This run uses the ASAP7 PDK with modified .lib files. The gates' delay, capacitance and power values were changed, so the results differ from those of the original ASAP7. The other PDK files (.lef, .gds, wire RC) are unchanged.

[src/rtl/z16_fetch_unit_if.sv]
// Fetch-unit bus bundle: instruction-memory port, decode handshake and redirect.
// The master modport is the fetch unit; the slave side is memory plus decode.
interface z16_fetch_unit_if;
  logic [15:0] o_imem_addr;
  logic [15:0] i_imem_instr;
  logic        o_valid;
  logic        i_ready;
  logic [15:0] o_instr;
  logic [15:0] o_pc;
  logic [15:0] o_pc_next;
  logic        i_redirect;
  logic [15:0] i_redirect_addr;
  logic        o_fault;

  modport master (
    output o_imem_addr,
    input  i_imem_instr,
    output o_valid,
    input  i_ready,
    output o_instr,
    output o_pc,
    output o_pc_next,
    input  i_redirect,
    input  i_redirect_addr,
    output o_fault
  );

  modport slave (
    input  o_imem_addr,
    output i_imem_instr,
    input  o_valid,
    output i_ready,
    input  o_instr,
    input  o_pc,
    input  o_pc_next,
    output i_redirect,
    output i_redirect_addr,
    input  o_fault
  );
endinterface

[src/rtl/z16_fetch_unit.sv]
// Z16 fetch: one-cycle latency, one instr/cycle; holds output while !i_ready, redirect flushes.
// Optional fetch bound check enabled by defining Z16_FETCH_BOUND_EN (default build: disabled).
module z16_fetch_unit #(
  parameter logic [15:0] RESET_PC  = 16'h0000,
  parameter int unsigned MEM_WORDS = 11
) (
  input  logic              i_clk,
  input  logic              i_rst,
  z16_fetch_unit_if.master  bus
);

`ifdef Z16_FETCH_BOUND_EN
  localparam bit BOUND_EN = 1'b1;
`else
  localparam bit BOUND_EN = 1'b0;
`endif

  typedef enum logic [1:0] {
    S_START = 2'd0,
    S_RUN   = 2'd1,
    S_FAULT = 2'd2
  } state_t;

  state_t      state_q, state_n;
  logic [15:0] fetch_pc_q, fetch_pc_n;
  logic [15:0] instr_q, instr_n;
  logic [15:0] pc_q, pc_n;
  logic        valid_q, valid_n;
  logic        fault_q, fault_n;

  logic [31:0] word_idx;
  logic        bound_hit;
  logic        fetch_slot;

  assign word_idx   = {17'd0, fetch_pc_q[15:1]};
  assign bound_hit  = BOUND_EN && (word_idx >= MEM_WORDS);
  // The output slot is free when empty or being drained this cycle.
  assign fetch_slot = !valid_q || bus.i_ready;

  always_ff @(posedge i_clk or posedge i_rst) begin
    if (i_rst) begin
      state_q    <= S_START;
      fetch_pc_q <= RESET_PC;
      instr_q    <= 16'h0000;
      pc_q       <= RESET_PC;
      valid_q    <= 1'b0;
      fault_q    <= 1'b0;
    end else begin
      state_q    <= state_n;
      fetch_pc_q <= fetch_pc_n;
      instr_q    <= instr_n;
      pc_q       <= pc_n;
      valid_q    <= valid_n;
      fault_q    <= fault_n;
    end
  end

  always_comb begin
    state_n    = state_q;
    fetch_pc_n = fetch_pc_q;
    instr_n    = instr_q;
    pc_n       = pc_q;
    valid_n    = valid_q;
    fault_n    = fault_q;

    if (bus.i_redirect) begin
      // Redirect wins everywhere; the held instruction is dropped.
      fetch_pc_n = bus.i_redirect_addr & 16'hFFFE;
      valid_n    = 1'b0;
      fault_n    = 1'b0;
      state_n    = S_RUN;
    end else begin
      case (state_q)
        S_START: begin
          state_n = S_RUN;
        end
        S_RUN: begin
          if (fetch_slot) begin
            if (bound_hit) begin
              valid_n = 1'b0;
              fault_n = 1'b1;
              state_n = S_FAULT;
            end else begin
              instr_n    = bus.i_imem_instr;
              pc_n       = fetch_pc_q;
              valid_n    = 1'b1;
              fetch_pc_n = fetch_pc_q + 16'd2;
            end
          end
        end
        S_FAULT: begin
          if (bus.i_ready) begin
            valid_n = 1'b0;
          end
        end
        default: begin
          state_n = S_START;
        end
      endcase
    end
  end

  assign bus.o_imem_addr = fetch_pc_q;
  assign bus.o_valid     = valid_q;
  assign bus.o_instr     = instr_q;
  assign bus.o_pc        = pc_q;
  assign bus.o_pc_next   = pc_q + 16'd2;
  assign bus.o_fault     = fault_q;

endmodule
[src/flat_wrapper.sv]
// flat-port wrapper written by rule: the top's interface ports become plain ports
module z16_fetch_unit_flat 
#(
  parameter logic [15:0] RESET_PC  = 16'h0000,
  parameter int unsigned MEM_WORDS = 11
)
  (i_clk, i_rst, bus_o_imem_addr, bus_i_imem_instr, bus_o_valid, bus_i_ready, bus_o_instr, bus_o_pc, bus_o_pc_next, bus_i_redirect, bus_i_redirect_addr, bus_o_fault);
  z16_fetch_unit_if bus_i ();
  input  logic i_clk;
  input  logic i_rst;
  output wire logic [$bits(bus_i.o_imem_addr)-1:0] bus_o_imem_addr;
  input wire logic [$bits(bus_i.i_imem_instr)-1:0] bus_i_imem_instr;
  output wire logic [$bits(bus_i.o_valid)-1:0] bus_o_valid;
  input wire logic [$bits(bus_i.i_ready)-1:0] bus_i_ready;
  output wire logic [$bits(bus_i.o_instr)-1:0] bus_o_instr;
  output wire logic [$bits(bus_i.o_pc)-1:0] bus_o_pc;
  output wire logic [$bits(bus_i.o_pc_next)-1:0] bus_o_pc_next;
  input wire logic [$bits(bus_i.i_redirect)-1:0] bus_i_redirect;
  input wire logic [$bits(bus_i.i_redirect_addr)-1:0] bus_i_redirect_addr;
  output wire logic [$bits(bus_i.o_fault)-1:0] bus_o_fault;
  assign bus_o_imem_addr = bus_i.o_imem_addr;
  assign bus_i.i_imem_instr = bus_i_imem_instr;
  assign bus_o_valid = bus_i.o_valid;
  assign bus_i.i_ready = bus_i_ready;
  assign bus_o_instr = bus_i.o_instr;
  assign bus_o_pc = bus_i.o_pc;
  assign bus_o_pc_next = bus_i.o_pc_next;
  assign bus_i.i_redirect = bus_i_redirect;
  assign bus_i.i_redirect_addr = bus_i_redirect_addr;
  assign bus_o_fault = bus_i.o_fault;
  z16_fetch_unit #(.RESET_PC(RESET_PC), .MEM_WORDS(MEM_WORDS)) u_core (.i_clk(i_clk), .i_rst(i_rst), .bus(bus_i));
endmodule
[config.mk]
export PLATFORM = asap7
export DESIGN_NAME = z16_fetch_unit_flat
export DESIGN_NICKNAME = d
export VERILOG_FILES = /design/src/rtl/z16_fetch_unit_if.sv /design/src/rtl/z16_fetch_unit.sv /design/src/flat_wrapper.sv
export SDC_FILE = /design/constraint.sdc
export NUM_CORES = 1
export LEC_CHECK = 0
export BC_NLDM_LIB_FILES = /design/modified/asap7sc7p5t_AO_RVT_FF_nldm_211120.lib /design/modified/asap7sc7p5t_INVBUF_RVT_FF_nldm_220122.lib /design/modified/asap7sc7p5t_OA_RVT_FF_nldm_211120.lib /design/modified/asap7sc7p5t_SIMPLE_RVT_FF_nldm_211120.lib /design/modified/asap7sc7p5t_SEQ_RVT_FF_nldm_220123.lib
export BUFFER_PORTS_ARGS = -buffer_cell BUFx2_ASAP7_75t_R
export CORE_ASPECT_RATIO = 1.5
export CORE_MARGIN = 2.5
export CORE_UTILIZATION = 45
export CORNER = BC
export CTS_CLUSTER_DIAMETER = 20
export DETAILED_ROUTE_END_ITERATION = 8
export PLACE_DENSITY = 0.84
export SLEW_MARGIN = 20
export SYNTH_ARGS = -nofsm -noshare
export SYNTH_HDL_FRONTEND = slang
export SYNTH_SLANG_ARGS = --single-unit
[constraint.sdc]
# times in ps, capacitances in fF
create_clock -name i_clk -period 245 [get_ports i_clk]
set_input_delay 73.5 -clock i_clk [delete_from_list [all_inputs] [get_ports i_clk]]
set_output_delay 73.5 -clock i_clk [all_outputs]
set_load 2 [all_outputs]
[asap7_excerpts/config.mk]
# Excerpt of asap7/config.mk
# A value set with ?= is a default, which the design's own settings replace.
export DONT_USE_CELLS          = *x1p*_ASAP7* *xp*_ASAP7*
export DONT_USE_CELLS          += SDF* ICG*
export PLACE_DENSITY ?= 0.60
export MIN_ROUTING_LAYER       ?= M2
export MIN_CLK_ROUTING_LAYER   ?= M4
export MAX_ROUTING_LAYER       ?= M7
[asap7_excerpts/tech.lef]
# Excerpt of asap7/lef/asap7_tech_1x_201209.lef
LAYER M1
  TYPE ROUTING ;
  DIRECTION VERTICAL ;
  PITCH 0.036 ;
  WIDTH 0.018 ;
END M1
LAYER M2
  TYPE ROUTING ;
  DIRECTION HORIZONTAL ;
  WIDTH 0.018 ;
  PITCH 0.045 0.036 ;
END M2
LAYER M3
  TYPE ROUTING ;
  DIRECTION VERTICAL ;
  PITCH 0.036 ;
  WIDTH 0.018 ;
END M3
LAYER M4
  TYPE ROUTING ;
  DIRECTION HORIZONTAL ;
  PITCH 0.048 ;
  WIDTH 0.024 ;
END M4
LAYER M5
  TYPE ROUTING ;
  DIRECTION VERTICAL ;
  PITCH 0.048 ;
  WIDTH 0.024 ;
END M5
LAYER M6
  TYPE ROUTING ;
  DIRECTION HORIZONTAL ;
  PITCH 0.064 ;
  WIDTH 0.032 ;
END M6
LAYER M7
  TYPE ROUTING ;
  DIRECTION VERTICAL ;
  PITCH 0.064 ;
  WIDTH 0.032 ;
  TYPE ROUTING ;
  DIRECTION VERTICAL ;
END M7
# Excerpt of asap7/lef/asap7sc7p5t_28_R_1x_220121a.lef
SITE asap7sc7p5t
  CLASS CORE ;
  SIZE 0.054 BY 0.270 ;
END asap7sc7p5t
[asap7_excerpts/setRC.tcl]
# Excerpt of asap7/setRC.tcl
# kohm/um and fF/um, for estimates until the routed wires are extracted.
set_layer_rc -layer M2 -resistance 4.62311E-02 -capacitance 1.84542E-01
set_layer_rc -layer M3 -resistance 3.63251E-02 -capacitance 1.53955E-01
set_layer_rc -layer M4 -resistance 2.03083E-02 -capacitance 1.89434E-01
set_layer_rc -layer M5 -resistance 1.93005E-02 -capacitance 1.71593E-01
set_layer_rc -layer M6 -resistance 1.18619E-02 -capacitance 1.76146E-01
set_layer_rc -layer M7 -resistance 1.25311E-02 -capacitance 1.47030E-01
set_wire_rc -signal -resistance 3.23151E-02 -capacitance 1.73323E-01
set_wire_rc -clock -resistance 5.13971E-02 -capacitance 1.44549E-01
[asap7_excerpts/modified/cells.lib]
/* modified .lib: these are not the original PDK's values */
/* An excerpt, not the whole library; the values are the modified ones that the flow read. Cells:
   for some kinds of gate, the type with the most total area after synthesis of run 1. It also
   covers part of the worst setup path after synthesis of run 1. Delay tables are given for some
   arcs of that path, cut to the rows and columns near its slews and loads. Further tables are
   examples, with their first few index points only. All files have the units and conditions of the
   first. Everything else is left out. */
/* /design/modified/asap7sc7p5t_AO_RVT_FF_nldm_211120.lib (modified) */
library (asap7sc7p5t_AO_RVT_FF_nldm_211120) {
  delay_model : table_lookup;
  capacitive_load_unit (1,ff);
  leakage_power_unit : "1pW";
  time_unit : "1ps";
  voltage_unit : "1V";
  input_threshold_pct_fall : 50;
  input_threshold_pct_rise : 50;
  nom_voltage : 0.77;
  output_threshold_pct_fall : 50;
  output_threshold_pct_rise : 50;
  slew_lower_threshold_pct_fall : 10;
  slew_lower_threshold_pct_rise : 10;
  slew_upper_threshold_pct_fall : 90;
  slew_upper_threshold_pct_rise : 90;
  lu_table_template (delay_template_7x7_x1) {
    variable_1 : input_net_transition;
    variable_2 : total_output_net_capacitance;
  }
  cell (AO21x1_ASAP7_75t_R) {
    area : 0.08748;
    leakage_power () {
      value : 39.3672;
    }
    pin (Y) {
      direction : output;
      function : "(A1 * A2) + (B)";
      timing () {
        related_pin : "A1";
        timing_sense : positive_unate;
        timing_type : combinational;
        cell_rise (delay_template_7x7_x1) {
          index_1 ("5, 10");
          index_2 ("0.72, 1.44, 2.88");
          values ( \
            "13.5361, 16.0332, 20.5059", \
            "14.4999, 17.0011, 21.4678" \
          );
        }
      }
    }
    pin (A1) {
      direction : input;
      capacitance : 0.601408;
      rise_capacitance : 0.601408;
      fall_capacitance : 0.593249;
    }
    pin (A2) {
      direction : input;
      capacitance : 0.615148;
      rise_capacitance : 0.615148;
      fall_capacitance : 0.614981;
    }
    pin (B) {
      direction : input;
      capacitance : 0.615429;
      rise_capacitance : 0.608013;
      fall_capacitance : 0.615429;
    }
  }
}
/* /design/modified/asap7sc7p5t_INVBUF_RVT_FF_nldm_220122.lib (modified) */
library (asap7sc7p5t_INVBUF_RVT_FF_nldm_211120) {
  lu_table_template (delay_template_7x7_x1) {
    variable_1 : input_net_transition;
    variable_2 : total_output_net_capacitance;
  }
  cell (BUFx2_ASAP7_75t_R) {
    area : 0.0729;
    leakage_power () {
      value : 73.9318;
    }
    pin (Y) {
      direction : output;
      function : "A";
      timing () {
        related_pin : "A";
        timing_sense : positive_unate;
        timing_type : combinational;
        cell_fall (delay_template_7x7_x1) {
          index_1 ("5, 10, 20, 40");
          index_2 ("5.76, 11.52, 23.04");
          values ( \
            "12.8179, 17.3996, 26.2823", \
            "13.8807, 18.461, 27.3536", \
            "15.9511, 20.5036, 29.3913", \
            "19.2597, 23.872, 32.771" \
          );
        }
      }
    }
    pin (A) {
      direction : input;
      capacitance : 0.802088;
      rise_capacitance : 0.802088;
      fall_capacitance : 0.801621;
    }
  }
  cell (INVx1_ASAP7_75t_R) {
    area : 0.04374;
    leakage_power () {
      value : 29.6807;
    }
    pin (Y) {
      direction : output;
      function : "!A";
      timing () {
        related_pin : "A";
        timing_sense : negative_unate;
        timing_type : combinational;
        cell_rise (delay_template_7x7_x1) {
          index_1 ("5, 10");
          index_2 ("0.72, 1.44, 2.88");
          values ( \
            "4.73622, 6.5371, 10.0635", \
            "6.08402, 8.07062, 11.5811" \
          );
        }
      }
    }
    pin (A) {
      direction : input;
      capacitance : 0.813622;
      rise_capacitance : 0.813577;
      fall_capacitance : 0.813622;
    }
  }
}
/* /design/modified/asap7sc7p5t_OA_RVT_FF_nldm_211120.lib (modified) */
library (asap7sc7p5t_OA_RVT_FF_nldm_211120) {
  lu_table_template (delay_template_7x7_x1) {
    variable_1 : input_net_transition;
    variable_2 : total_output_net_capacitance;
  }
  power_lut_template (power_template_7x7_x1) {
    variable_1 : input_transition_time;
    variable_2 : total_output_net_capacitance;
  }
  cell (OA21x2_ASAP7_75t_R) {
    area : 0.10206;
    leakage_power () {
      value : 61.5644;
    }
    pin (Y) {
      direction : output;
      function : "(A1 * B) + (A2 * B)";
      timing () {
        related_pin : "A1";
        timing_sense : positive_unate;
        timing_type : combinational;
        cell_rise (delay_template_7x7_x1) {
          index_1 ("5, 10, 20");
          index_2 ("1.44, 2.88");
          values ( \
            "14.6755, 17.05", \
            "16.0468, 18.4218", \
            "18.6759, 21.0265" \
          );
        }
      }
      internal_power () {
        related_pin : "B";
        when : "(!A1 * A2)";
        rise_power (power_template_7x7_x1) {
          index_1 ("5, 10, 20");
          index_2 ("1.44, 2.88, 5.76");
          values ( \
            "0.300696, 0.314612, 0.330118", \
            "0.292525, 0.305517, 0.321848", \
            "0.285939, 0.295236, 0.300963" \
          );
        }
      }
    }
    pin (A1) {
      direction : input;
      capacitance : 0.816231;
      rise_capacitance : 0.805358;
      fall_capacitance : 0.816231;
    }
    pin (A2) {
      direction : input;
      capacitance : 0.856007;
      rise_capacitance : 0.856007;
      fall_capacitance : 0.855916;
    }
    pin (B) {
      direction : input;
      capacitance : 0.839944;
      rise_capacitance : 0.839944;
      fall_capacitance : 0.830613;
    }
  }
}
/* /design/modified/asap7sc7p5t_SIMPLE_RVT_FF_nldm_211120.lib (modified) */
library (asap7sc7p5t_SIMPLE_RVT_FF_nldm_250407) {
  lu_table_template (delay_template_7x7) {
    variable_1 : input_net_transition;
    variable_2 : total_output_net_capacitance;
  }
  power_lut_template (power_template_7x7) {
    variable_1 : input_transition_time;
    variable_2 : total_output_net_capacitance;
  }
  cell (AND2x2_ASAP7_75t_R) {
    area : 0.08748;
    cell_leakage_power : 63.9726;
    leakage_power () {
      value : 63.9726;
    }
    pin (Y) {
      direction : output;
      function : "(A * B)";
      timing () {
        related_pin : "A";
        timing_sense : positive_unate;
        timing_type : combinational;
        cell_fall (delay_template_7x7) {
          index_1 ("5, 10, 20");
          index_2 ("1.44, 2.88");
          values ( \
            "15.2326, 17.5565", \
            "16.9845, 19.3085", \
            "20.4102, 22.7353" \
          );
        }
      }
    }
    pin (A) {
      direction : input;
      capacitance : 0.763461;
      rise_capacitance : 0.763461;
      fall_capacitance : 0.748219;
    }
    pin (B) {
      direction : input;
      capacitance : 0.778965;
      rise_capacitance : 0.777788;
      fall_capacitance : 0.778965;
    }
  }
  cell (NAND2x1_ASAP7_75t_R) {
    area : 0.08748;
    cell_leakage_power : 49.6555;
    leakage_power () {
      value : 49.6555;
    }
    pin (Y) {
      direction : output;
      function : "(!A) + (!B)";
      timing () {
        related_pin : "A";
        timing_sense : negative_unate;
        timing_type : combinational;
        cell_rise (delay_template_7x7) {
          index_1 ("5, 10, 20");
          index_2 ("0.72, 1.44");
          values ( \
            "6.82435, 8.58634", \
            "8.2667, 10.0392", \
            "10.819, 12.928" \
          );
        }
      }
    }
    pin (A) {
      direction : input;
      capacitance : 1.0574;
      rise_capacitance : 1.0574;
      fall_capacitance : 1.0244;
    }
    pin (B) {
      direction : input;
      capacitance : 1.05894;
      rise_capacitance : 1.05736;
      fall_capacitance : 1.05894;
    }
  }
  cell (NOR2x1_ASAP7_75t_R) {
    area : 0.08748;
    cell_leakage_power : 47.2491;
    leakage_power () {
      value : 47.2491;
    }
    pin (Y) {
      direction : output;
      function : "(!A * !B)";
      timing () {
        related_pin : "A";
        timing_sense : negative_unate;
        timing_type : combinational;
        cell_rise (delay_template_7x7) {
          index_1 ("5, 10, 20");
          index_2 ("0.72, 1.44");
          values ( \
            "7.48223, 9.5654", \
            "8.8262, 10.9759", \
            "10.5577, 13.1207" \
          );
        }
      }
    }
    pin (A) {
      direction : input;
      capacitance : 1.43806;
      rise_capacitance : 1.38963;
      fall_capacitance : 1.43806;
    }
    pin (B) {
      direction : input;
      capacitance : 1.45753;
      rise_capacitance : 1.45753;
      fall_capacitance : 1.45494;
    }
  }
  cell (OR2x2_ASAP7_75t_R) {
    area : 0.08748;
    cell_leakage_power : 50.1955;
    leakage_power () {
      value : 50.1955;
    }
    pin (Y) {
      direction : output;
      function : "(A) + (B)";
    }
    pin (A) {
      direction : input;
      capacitance : 0.763578;
      rise_capacitance : 0.74681;
      fall_capacitance : 0.763578;
    }
    pin (B) {
      direction : input;
      capacitance : 0.760816;
      rise_capacitance : 0.760816;
      fall_capacitance : 0.760056;
    }
  }
  cell (OR5x1_ASAP7_75t_R) {
    area : 0.11664;
    pin (Y) {
      direction : output;
      function : "(A) + (B) + (C) + (D) + (E)";
      timing () {
        related_pin : "A";
        timing_sense : positive_unate;
        timing_type : combinational;
        cell_fall (delay_template_7x7) {
          index_1 ("20, 40");
          index_2 ("2.88, 5.76");
          values ( \
            "41.7818, 51.4729", \
            "47.5642, 57.2499" \
          );
        }
      }
    }
    pin (A) {
      direction : input;
      capacitance : 0.754562;
      rise_capacitance : 0.754562;
      fall_capacitance : 0.75203;
    }
    pin (B) {
      direction : input;
      capacitance : 0.694896;
      rise_capacitance : 0.679742;
      fall_capacitance : 0.694896;
    }
    pin (C) {
      direction : input;
      capacitance : 0.69223;
      rise_capacitance : 0.676341;
      fall_capacitance : 0.69223;
    }
    pin (D) {
      direction : input;
      capacitance : 0.69277;
      rise_capacitance : 0.675647;
      fall_capacitance : 0.69277;
    }
    pin (E) {
      direction : input;
      capacitance : 0.746993;
      rise_capacitance : 0.728779;
      fall_capacitance : 0.746993;
    }
  }
  cell (TIEHIx1_ASAP7_75t_R) {
    area : 0.04374;
    cell_leakage_power : 0.544853;
    leakage_power () {
      value : 0.544853;
    }
    pin (H) {
      direction : output;
      function : "1";
    }
  }
  cell (XNOR2x2_ASAP7_75t_R) {
    area : 0.16038;
    cell_leakage_power : 104.968;
    leakage_power () {
      value : 104.968;
    }
    pin (Y) {
      direction : output;
      function : "(A * B) + (!A * !B)";
      timing () {
        related_pin : "A";
        timing_sense : non_unate;
        timing_type : combinational;
        cell_rise (delay_template_7x7) {
          index_1 ("5, 10, 20");
          index_2 ("1.44, 2.88, 5.76");
          values ( \
            "12.8559, 14.2617, 16.7856", \
            "13.5722, 14.9814, 17.5027", \
            "14.826, 16.2333, 18.7612" \
          );
        }
      }
      internal_power () {
        related_pin : "B";
        rise_power (power_template_7x7) {
          index_1 ("5, 10, 20");
          index_2 ("1.44, 2.88, 5.76");
          values ( \
            "0.948132, 0.963095, 0.975794", \
            "0.939075, 0.953142, 0.966618", \
            "0.933584, 0.947933, 0.961534" \
          );
        }
      }
    }
    pin (A) {
      direction : input;
      capacitance : 1.28787;
      rise_capacitance : 1.28024;
      fall_capacitance : 1.28787;
    }
    pin (B) {
      direction : input;
      capacitance : 1.20706;
      rise_capacitance : 1.20706;
      fall_capacitance : 1.09268;
    }
  }
}
/* /design/modified/asap7sc7p5t_SEQ_RVT_FF_nldm_220123.lib (modified) */
library (asap7sc7p5t_SEQ_RVT_FF_nldm_220123) {
  lu_table_template (delay_template_7x7) {
    variable_1 : input_net_transition;
    variable_2 : total_output_net_capacitance;
  }
  power_lut_template (passive_power_template_7x1) {
    variable_1 : input_transition_time;
  }
  cell (DFFASRHQNx1_ASAP7_75t_R) {
    area : 0.37908;
    leakage_power () {
      value : 162.07;
    }
    pin (QN) {
      direction : output;
      function : "IQN";
      timing () {
        related_pin : "CLK";
        timing_sense : non_unate;
        timing_type : rising_edge;
        cell_fall (delay_template_7x7) {
          index_1 ("5, 10");
          index_2 ("5.76, 11.52");
          values ( \
            "40.6007, 51.7865", \
            "41.7059, 52.8913" \
          );
        }
      }
    }
    pin (CLK) {
      direction : input;
      capacitance : 0.533341;
      rise_capacitance : 0.533341;
      fall_capacitance : 0.533135;
      internal_power () {
        when : "(!D * !RESETN * !SETN * !QN)";
        rise_power (passive_power_template_7x1) {
          index_1 ("5, 10");
          values ( \
            "0.250875, 0.247245" \
          );
        }
      }
    }
    pin (D) {
      direction : input;
      capacitance : 0.660835;
      rise_capacitance : 0.660835;
      fall_capacitance : 0.657742;
    }
    pin (RESETN) {
      direction : input;
      capacitance : 0.851084;
      rise_capacitance : 0.851084;
      fall_capacitance : 0.848321;
    }
    pin (SETN) {
      direction : input;
      capacitance : 1.23433;
      rise_capacitance : 1.23184;
      fall_capacitance : 1.23433;
    }
    ff (IQN,IQNN) {
      clear : "!SETN";
      clocked_on : "CLK";
      next_state : "!D";
      preset : "!RESETN";
    }
  }
}
# results with the modified .lib
# == The excerpt's cells in the synthesized netlist of run 1 ==
# synth_cell_usage
lib_cell,n,total_area_um2
DFFASRHQNx1,48,18.196
OA21x2,31,3.164
XNOR2x2,15,2.406
INVx1,50,2.187
OR2x2,20,1.750
AND2x2,15,1.312
BUFx2,16,1.166
NAND2x1,13,1.137
OR5x1,7,0.816
AO21x1,9,0.787
NOR2x1,8,0.700
TIEHIx1,1,0.044
other types (14),47,5.438
total,280,39.104

# == Cell delays on the worst setup path before layout of run 1 ==
# OpenSTA, ideal clock, no wires.
# synth_launch
path_type,reg-to-output
launch_clk_at_ps,0.0
# synth_path_arcs
lib_cell,pins,edges,input_slew_ps,fanout,load_fF,cell_delay_ps
DFFASRHQNx1,CLK -> QN,rise -> fall,0.0,6,6.82,41.6
OR5x1,A -> Y,fall -> fall,32.6,4,4.21,49.9
OR4x1,D -> Y,fall -> fall,33.2,1,0.80,33.8
BUFx2,A -> Y,fall -> fall,12.1,7,7.46,15.7
OR3x1,C -> Y,fall -> fall,14.1,2,1.84,28.6
AND2x2,A -> Y,fall -> fall,16.3,1,2.00,20.1
# synth_path_end
arrival_time_ps,189.6
required_ps,171.5
slack_ps,-18.1

# results with the modified .lib
==> metrics, run 1 <==
Adder-Cell Fraction of Synth Area=0%; Detail Placement HPWL=804 µm; crit path capture type=primary output; most used cell, CP=BUFx3; fin nets=474; Pwr per Cell Area=between 10000 and 15000 nW/µm²; Area Overhead vs Synth=33.3%; vias in the first global route=about 2.9k; post-synthesis sequential area ratio=between 40% and 50%; dominant combinational cell family by area after synthesis=simple AND/OR/NAND/NOR gates; status=finished, violations left; commonest non-fill, non-tap cell in the layout=BUFx2; worst setup margin=-34.6 ps; largest net degree at the start of global routing=between 40 and 50; Ports=just over 100; Final Hold Fails=0; largest fanout on the critical path=6; post-route minimum period=~280 ps; crit-path leading delay family=simple AND/OR/NAND/NOR gates; total CTS buffers=5; CP required=~170 ps; max-cap violations=0; Reg clk slew, reported paths=roughly 13 ps; Finish-stage setup viols=7; clock tree buffer depth=2; post-synthesis register bit count=48; Simple-Gate Fraction of Synth Area=between 20% and 30%; IO Port Bufs=96; height of the die=about 16 µm; H-tree level count=2; Worst Hold Class=reg -> reg; final core utilization=between 60 and 70%; Antenna Violating Nets Remaining=0; # rows=between 40 and 50; slowest CP cell=OR5x1; Slew headroom=about 75%; WS Path Type=reg -> out; fraction of layout cells with a size suffix above 1=between 40 and 50%; leakage=slightly below 20 nW; Avg Cell Area, Syn=roughly 0.14 µm²; Worst-Skew Late Latency=29 ps; Die W=12.6 µm; PnR Total Power=about 0.00076 W; CP cell instances=OR5x1 -> OR4x1 -> BUFx3 -> OR3x1 -> AND2x2 -> BUFx3; Vias=roughly 3k; Peak VDD IR=4.51 mV; Post-Synthesis Cell Area=around 39 µm²; Inserted Diodes=0; period utilization=114%; Congestion Overflow GR=0; Initial Util=a little under half; Die Area=around 210 µm²; Peak Freq=between 3000 and 4000 MHz; worst-margin pin slew=~80 ps; violated checks=negative setup slack; CP bufs+invs=2; Routed Wire Length=approximately 980 µm; DR DRC count=0; most frequent cells in the layout=BUFx2, INVx1, TIEHIx1; Via-to-Cell Ratio=5.77; post-synthesis instance total=between 200 and 300; unrepaired setup endpoints after global routing=yes; number of distinct library cells after synthesis=26; Layout Skew=2.44 ps; Initial DRT Pass Iterations=4; gpl congestion=approximately 0.52; Ys Warns=1; CTS root buf=BUFx4; complex-gate fraction of the synthesized area=approximately 17%; CTS sink cnt=48; CP arrival=206 ps; WL per Instance=between 1.5 and 2 µm; GR Util All Layers=under 10%; final slew viol count=0; Core Region=~84 µm²; first-pass GRT wire length=1.53 mm; initial DRC count=between 60 and 70; max incr delay on CP=44 ps; FILL cells=about 460; TritonCTS clock tree=built; crit start category=register; xor-xnor portion of the synthesized cell area=6.56%
tightest hold or removal path, delay by kind of cell (launching register included):
| kind | cells | cell delay [ps] |
|---|---|---|
| flip-flops | 1 | 33 |
| AO/OA/AOI/OAI | 1 | 10 |
| AND/OR/NAND/NOR | 1 | 7 |
metal layers:
layer / GRT usage (%) / wire (µm)
M2: 10.4 / 315
M3: 12.0 / 473
M4: 3.06 / 121
M5: 2.41 / 65
M6: 0 / 0
M7: 0 / 0
through the flow:
step / setup TNS, ps / hold slack, ps / instances / area [µm²] / worst slack, ps
2_1_floorplan: -95.9 / 39.6 / 331 / 41.3 / -17.6
3_3_place_gp: -23.2 / 40.1 / 509 / 51.0 / -5.64
3_5_place_dp: -23.5 / 40.7 / 509 / 51.0 / -5.53
4_1_cts: -229 / 39.5 / 519 / 52.0 / -36.6
5_1_grt: -271 / 41.3 / 520 / 52.1 / -41.8
6_report: -212 / 39.8 / 520 / 52.1 / -34.6
cell families (layout without fill, tap and decap cells):
logic type,count (synthesis),after routing
AOI/OAI and AO/OA,58,58
xor gates and xnor gates,16,16
buffers and inverters,67,174
DFF,48,48
other,2,53
and+or+nand+nor,89,89
power by group:
part | internal [W] | switching [W] | leakage (nW)
registers | 0.000229 | 0.0000419 | 4.89
clock network | 0.0000459 | 0.0000943 | 0.390
logic | 0.000170 | 0.000175 | 13.9
total | 0.000445 | 0.000311 | 19.2
final timing paths:
kind	cells after the start	from	slack (ps)	to
worst max-delay path	6	u_core.bus.o_pc[4]	-35	bus_o_pc_next[13]
worst min-delay path	2	u_core.bus.o_imem_addr[8]	40	u_core.bus.o_pc[8]
worst max register to register	5	u_core.bus.o_imem_addr[1]	44	u_core.bus.o_imem_addr[11]
worst min register to register	2	u_core.bus.o_imem_addr[8]	40	u_core.bus.o_pc[8]
max in group asynchronous	3	i_rst	157	u_core.bus.o_instr[1]
min in group asynchronous	3	i_rst	68	u_core.bus.o_instr[14]
cells in the mapped netlist (all sizes together):
master	count	share of area [%]
BUF	17	3.2
OR3	11	2.5
AO21	9	2.0
AO221	4	1.5
OR4	12	3.1
NAND2	13	2.9
TIELO	1	0.11
NOR3	1	0.41
OAI21	3	0.89
AOI21	2	0.60
AO32	2	0.60
INV	50	5.6
XOR2	1	0.41
OA211	3	0.89
AND2	15	3.4
OR5	7	2.1
AO31	3	1.8
AOI211	1	0.45
AND3	2	0.45
TIEHI	1	0.11
OA21	31	8.1
OR2	20	4.5
DFFASRHQN	48	47
XNOR2	15	6.2
NOR2	8	1.8
cell type report:
type                    instances  area [µm²]  area share, %
multi-input cells             163        17.4           33.3
clock inverters                 1      0.0583          0.112
well taps                      82        2.39           4.59
clock buffers                   6       0.583           1.12
flip-flops and latches         48        18.2           34.9
inverters                      50        2.19           4.19
tie cells                      53        2.32           4.45
repair buffers                117        9.03           17.3
timing repair:
action                     in CTS  in global routing
pin swaps                       3                  3
hold buffers                    0                  0
resized for setup               9                  2
setup buffers                   3                  2
setup endpoints to repair       9                  9
sequential cells by signal, summed over array words and instances (netlist names):
register and flops:
u_core.state_q 1, u_core.bus.o_pc 15, u_core.bus.o_instr 16, u_core.bus.o_valid 1, u_core.bus.o_imem_addr 15
(Power assumes the default switching activity.)
==> run 2: changes to the inputs <==
--- a/config.mk
+++ b/config.mk
@@ -5,6 +5,7 @@
 export SDC_FILE = /design/constraint.sdc
 export NUM_CORES = 1
 export LEC_CHECK = 0
+export ABC_AREA = 1
 export BC_NLDM_LIB_FILES = /design/modified/asap7sc7p5t_AO_RVT_FF_nldm_211120.lib /design/modified/asap7sc7p5t_INVBUF_RVT_FF_nldm_220122.lib /design/modified/asap7sc7p5t_OA_RVT_FF_nldm_211120.lib /design/modified/asap7sc7p5t_SIMPLE_RVT_FF_nldm_211120.lib /design/modified/asap7sc7p5t_SEQ_RVT_FF_nldm_220123.lib
 export BUFFER_PORTS_ARGS = -buffer_cell BUFx2_ASAP7_75t_R
 export CORE_ASPECT_RATIO = 1.5
@@ -13,7 +14,8 @@
 export CORNER = BC
 export CTS_CLUSTER_DIAMETER = 20
 export DETAILED_ROUTE_END_ITERATION = 8
-export PLACE_DENSITY = 0.84
+export PLACE_DENSITY = 0.83
+export SETUP_SLACK_MARGIN = 30.0
 export SLEW_MARGIN = 20
 export SYNTH_ARGS = -nofsm -noshare
 export SYNTH_HDL_FRONTEND = slang
==> constraint.sdc (replaced) <==
# times in ps, capacitances in fF
create_clock -name i_clk -period 245 [get_ports i_clk]
set_input_delay 73.5 -clock i_clk [delete_from_list [all_inputs] [get_ports i_clk]]
set_output_delay 73.5 -clock i_clk [all_outputs]
set_load 1 [all_outputs]
# results with the modified .lib
==> run 2 against run 1 <==
The run now ends clean. Worst hold slack lost 0.51 ps. Global-route usage about the same. Clock skew about the same. Register-to-register slack better by 40 ps.
==> metrics, run 2 <==
CTS root buf=BUFx4; CP arrival=about 170 ps; most frequent cells after synthesis=INVx1, DFFASRHQNx1, NAND2x1, AO21x1, AND2x2; CP required=around 170 ps; Detail Placement HPWL=around 860 µm; Gate power share=between 40% and 50%; crit path capture type=primary output; fraction of layout cells with a size suffix above 1=about two fifths; commonest non-fill, non-tap cell in the layout=BUFx2; Reg clk slew, reported paths=between 10 and 15 ps; max-cap violations=0; Vias=roughly 3.2k; max FFs per register=16; initial DRC count=90; status=complete, no violations; M3 usage=about an eighth; Psw=about 0.00034 W; post-route minimum period=about 240 ps; worst-margin pin slew=97.5 ps; Peak VDD IR=between 5 and 6 mV; first-pass GRT wire length=1.60 mm; CTS sink cnt=48; post-synthesis sequential area ratio=42.1%; period utilization=~100%; Congestion Overflow GR=0; final core utilization=approximately three fifths; Area Overhead vs Synth=30.8%; final slew viol count=0; Multi-input gate area=slightly above 20 µm²; M2 Wirelength=~290 µm; clock tree buffer depth=2; Worst-Skew Late Latency=between 20 and 30 ps; Slew headroom=about 70%; Pwr per Cell Area=around 14000 nW/µm²; Initial DRT Pass Iterations=3; Synth Flop Type=DFFASRHQNx1; WL M4=about 110 µm; WL M3=approximately 530 µm; WL per Instance=between 1.5 and 2 µm; busiest grt layer=M3; M2 Use GR=9.43%; largest area contributor in the netlist=DFFASRHQNx1; top-area cell type share of the netlist area=42.1%; GR Util All Layers=under 10%; Worst Hold Class=reg -> reg; Post-Synthesis Cell Area=between 40 and 50 µm²; Peak Freq=between 4000 and 5000 MHz; Inserted Diodes=0; Cell Area, Placed=54.0 µm²; post-synthesis register bit count=between 40 and 50; Seq pwr share=between 30% and 40%; TritonCTS clock tree=built; Antenna Violating Nets Remaining=0; unrepaired setup endpoints after global routing=yes; M4 Resource Use GR=roughly 2.5%; total CTS buffers=5; Avg Cell Area, Syn=0.134 µm²; Via-to-Cell Ratio=5.59; post-synthesis instance total=around 320; sw frac=a little over two fifths; Die Area=between 200 and 250 µm²; leading post-synthesis cells by cell area=DFFASRHQNx1, NAND2x1, XOR2x2; most numerous cell in the Yosys netlist=INVx1; final instance area=roughly 56 µm²; Core Region=92.2 µm²; crit start category=register; FILL cells=between 500 and 600; most frequent cells in the layout=BUFx2, INVx1, TIEHIx1; Hold Slack=39.3 ps; height of the die=17.0 µm; Final Hold Fails=0; WS Path Type=reg -> out; Ys Warns=1; number of distinct library cells after synthesis=25; Routed Wire Length=1.06 mm; Hold-fix buffers, CTS=0; # rows=43; Ports=between 100 and 150; Finish-stage setup viols=0; largest fanout on the critical path=3; Storage cell area=around 18 µm²; largest net degree at the start of global routing=49; Int Power=0.000451 W; leakage=21.6 nW; clock power share=about a fifth; gpl congestion=0.557; IO Port Bufs=96; DR DRC count=0; vias in the first global route=3098; Die W=~13 µm; Post-Route Setup TNS=0 ps; Initial Util=a little under half; Layout Skew=~2.5 ps; fin nets=roughly 520; Async SR Flop Fraction=100%; PnR Total Power=0.000787 W; H-tree level count=2
run 2: changes by cell type after synthesis, moves of 17 or more:
cell,change
OR2x2,-20
OA21x2,-26
NAND2x1,+20
AO21x1,+23
XOR2x2,+17
run 2: cells by family after synthesis:
kind of cell / share of synthesized area [%]
simple gates: 23.9
buf+inv: 10.5
compound gates: 16.6
flops: 42.1
xor+xnor: 6.68
other cells: 0.203
run 2: power groups by stage:
stage                     Clock (W)  Combinational (W)  Sequential (W)
after floorplan                   0           0.000240        0.000272
after global placement            0           0.000341        0.000273
after detailed placement          0           0.000344        0.000274
after CTS                  0.000163           0.000357        0.000268
after global routing       0.000170           0.000380        0.000270
final                      0.000159           0.000360        0.000267
run 2: layout make-up:
cell class	count	share of cell area, %
Multi-Input combinational cell	188	36.4
Sequential cell	48	32.2
Timing Repair Buffer	115	15.7
Inverter	70	5.71
Tap cell	86	4.44
Tie cell	53	4.11
Clock buffer	6	1.11
Clock inverter	2	0.284
run 2: through the flow:
stage / worst slack (ps) / std cells
global placement: 23.8 / 546
finish: 0.273 / 568
CTS: -0.223 / 563
global route: -7.10 / 568
floorplan: 30.4 / 373
detailed placement: 21.2 / 546
run 2: worst paths after layout:
check                                                from                    endpoint  slack [ps]  depth (start not counted)
worst max-delay path                   u_core.bus.o_pc[5]           bus_o_pc_next[13]         0.3                          8
worst min-delay path            u_core.bus.o_imem_addr[1]   u_core.bus.o_imem_addr[1]          39                          1
worst min register to register  u_core.bus.o_imem_addr[1]   u_core.bus.o_imem_addr[1]          39                          1
min in group asynchronous                           i_rst       u_core.bus.o_instr[4]          65                          3
max in group asynchronous                           i_rst  u_core.bus.o_imem_addr[13]         152                          3
worst max register to register         u_core.bus.o_valid       u_core.bus.o_instr[5]          84                          6
run 2: worst max-delay path, cell delays in order, from the launching register on:
cell         delay (ps)
DFFASRHQNx1          37
NOR2x1               15
NAND2x1              18
NOR2x2               18
NAND2x2              11
INVx2                 8
NAND2x1               8
XOR2x2               16
BUFx3                 8
run 2: timing repair:
action                                  CTS  global route
setup buffers                             9             5
pin swaps                                 5             6
endpoints found under the setup margin   10            11
resized for setup                        10             8
run 2: layer usage:
metal	up-vias	share of wire, %
M7	-	0
M2	1651	27
M4	89	11
M6	0	0
M1	1237	-
M5	0	12
M3	198	50
==> run 3: changes to the inputs <==
--- a/config.mk
+++ b/config.mk
@@ -10,11 +10,12 @@
 export BUFFER_PORTS_ARGS = -buffer_cell BUFx2_ASAP7_75t_R
 export CORE_ASPECT_RATIO = 1.5
 export CORE_MARGIN = 2.5
-export CORE_UTILIZATION = 45
+export CORE_UTILIZATION = 29
 export CORNER = BC
 export CTS_CLUSTER_DIAMETER = 20
 export DETAILED_ROUTE_END_ITERATION = 8
-export PLACE_DENSITY = 0.83
+export HOLD_SLACK_MARGIN = 8.0
+export PLACE_DENSITY = 0.61
 export SETUP_SLACK_MARGIN = 30.0
 export SLEW_MARGIN = 20
 export SYNTH_ARGS = -nofsm -noshare
# results with the modified .lib
==> run 3 against run 2 <==
Count of clock-buffer cells in the layout is 1 higher. Combinational power hardly changed. First-iteration DRC count is 62% lower. Critical endpoint is now bus_o_pc_next[14]. Sequential cell count stayed put.
==> metrics, run 3 (synthesized netlist as in run 2, its figures left out) <==
Vias=3185; crit path capture type=primary output; CTS root buf=BUFx4; most used cell, CP=NAND2x1; Seq pwr share=33.9%; Peak VDD IR=about 3.5 mV; Core Region=144 µm²; Pwr per Cell Area=13800 nW/µm²; worst-margin pin slew=about 110 ps; sw frac=~42%; clock power share=between 20% and 30%; leakage=about 21 nW; worst reg2reg path depth=6; Via-to-Cell Ratio=~5.4; final slew viol count=0; Worst R2R End=u_core.bus.o_imem_addr[12]; CP cell instances=NOR2x1 -> NAND2x1 -> NOR2x2 -> NAND2x1 -> INVx1 -> NAND2x1 -> XOR2x2 -> BUFx2; Inserted Diodes=0; Post-Route Setup TNS=0 ps; status=complete, no violations; Slew headroom=66.1%; Peak Freq=4120 MHz; hold depth=1; commonest non-fill, non-tap cell in the layout=BUFx2; crit-path leading delay family=simple AND/OR/NAND/NOR gates; crit start category=register; fraction of layout cells with a size suffix above 1=39.7%; Place WS=around 20 ps; Psw=around 0.00033 W; H-tree level count=2; max-cap violations=0; vias in the first global route=3134; # rows=54; DR DRC count=0; post-route minimum period=roughly 240 ps; CP required=~170 ps; gpl congestion=0.544; period utilization=between 90% and 100%; Hold Slack=between 30 and 40 ps; Die W=between 10 and 15 µm; R2R setup slack=roughly 85 ps; Die Area=just under 300 µm²; first-pass GRT wire length=about 1.7 mm; total CTS buffers=5; WL per Instance=~1.9 µm; fin nets=between 500 and 600; crit path capture=bus_o_pc_next[14]; reg2reg start=u_core.bus.o_imem_addr[1]; Detail Placement HPWL=925 µm; Critical Path Source=u_core.bus.o_pc[6]; Initial DRT Pass Iterations=2; unrepaired setup endpoints after global routing=yes; Worst-Skew Late Latency=just under 30 ps; worst setup margin=2.05 ps; CP arrival=~170 ps; Routed Wire Length=around 1.1 mm; Initial Util=between 20% and 30%; initial DRC count=34; Reg clk slew, reported paths=15 ps; Worst Hold Class=reg -> reg; Gate power share=a little under half; Ports=between 100 and 150; clock tree buffer depth=2; Final Hold Fails=0; max incr delay on CP=between 30 and 40 ps; slowest CP cell=DFFASRHQNx1; WP depth=8; max FFs per register=16; IO Port Bufs=96; most frequent cells in the layout=BUFx2, INVx1, TIEHIx1; CP bufs+invs=2; Congestion Overflow GR=0; CTS sink cnt=48; WS Path Type=reg -> out; largest fanout on the critical path=3; height of the die=between 15 and 20 µm; largest net degree at the start of global routing=slightly below 50; GR Util All Layers=about 4.5%; Int Power=between 0.0004 and 0.0005 W; Finish-stage setup viols=0; Area Overhead vs Synth=31.8%; Antenna Violating Nets Remaining=0; Hold-fix buffers, CTS=0; TritonCTS clock tree=built; Layout Skew=between 1.5 and 2 ps
[run 3: metal layers]
layer,global-route usage (%),routed length [µm],vias to the layer above,share of wire [%]
M1,-,-,1235,-
M7,0,0,-,0
M4,1.79,92,81,8.1
M2,7.43,352,1708,31
M5,3.72,162,0,14
M6,0,0,0,0
M3,9.21,534,161,47
[run 3: per-stage QoR]
stage	instances	area (µm²)	util [%]	power, W
CTS	589	56.8	39.4	0.000793
finish	589	56.9	39.5	0.000786
detailed placement	569	54.7	38.0	0.000621
global route	589	56.9	39.5	0.000820
floorplan	373	45.4	-	0.000512
global placement	569	54.7	38.0	0.000618
[run 3: worst min-delay path by stage]
stage,startpoint,end,slack [ps]
floorplan,u_core.bus.o_imem_addr[1],u_core.bus.o_imem_addr[1],37
global placement,u_core.bus.o_imem_addr[1],u_core.bus.o_imem_addr[1],39
global route,u_core.bus.o_imem_addr[1],u_core.bus.o_imem_addr[1],40
detailed placement,u_core.bus.o_imem_addr[1],u_core.bus.o_imem_addr[1],39
finish,u_core.bus.o_imem_addr[1],u_core.bus.o_imem_addr[1],39
CTS,u_core.bus.o_imem_addr[1],u_core.bus.o_imem_addr[1],39
[run 3: area by class of cell]
type | instances | area [µm²]
Clock buffer | 7 | 0.700
Sequential cell | 48 | 18.2
Tap cell | 108 | 3.15
Inverter | 70 | 3.21
Fill cell | 778 | 87.2
Tie cell | 53 | 2.32
Timing Repair Buffer | 114 | 8.78
Clock inverter | 1 | 0.0729
Multi-Input combinational cell | 188 | 20.5
[run 3: worst register-to-register path: stages, from the launching register on]
cell and delay [ps]:
DFFASRHQNx1 44, NOR2x2 26, NAND2x2 22, NOR2x2 21
NAND2x1 17, NAND2x1 9, OAI21x1 9
[run 3: power by group through the flow]
stage          Sequential, W  Combinational (W)  Clock (W)
6_report            0.000266           0.000359   0.000160
5_1_grt             0.000270           0.000381   0.000169
4_1_cts             0.000267           0.000363   0.000163
3_5_place_dp        0.000275           0.000346          0
3_3_place_gp        0.000274           0.000344          0
2_1_floorplan       0.000272           0.000240          0
[run 3: what timing repair did]
item / CTS / global route
setup buffers: 12 / 0
gates resized for setup: 7 / 8
setup endpoints to repair: 10 / 11
pin swaps: 10 / 6
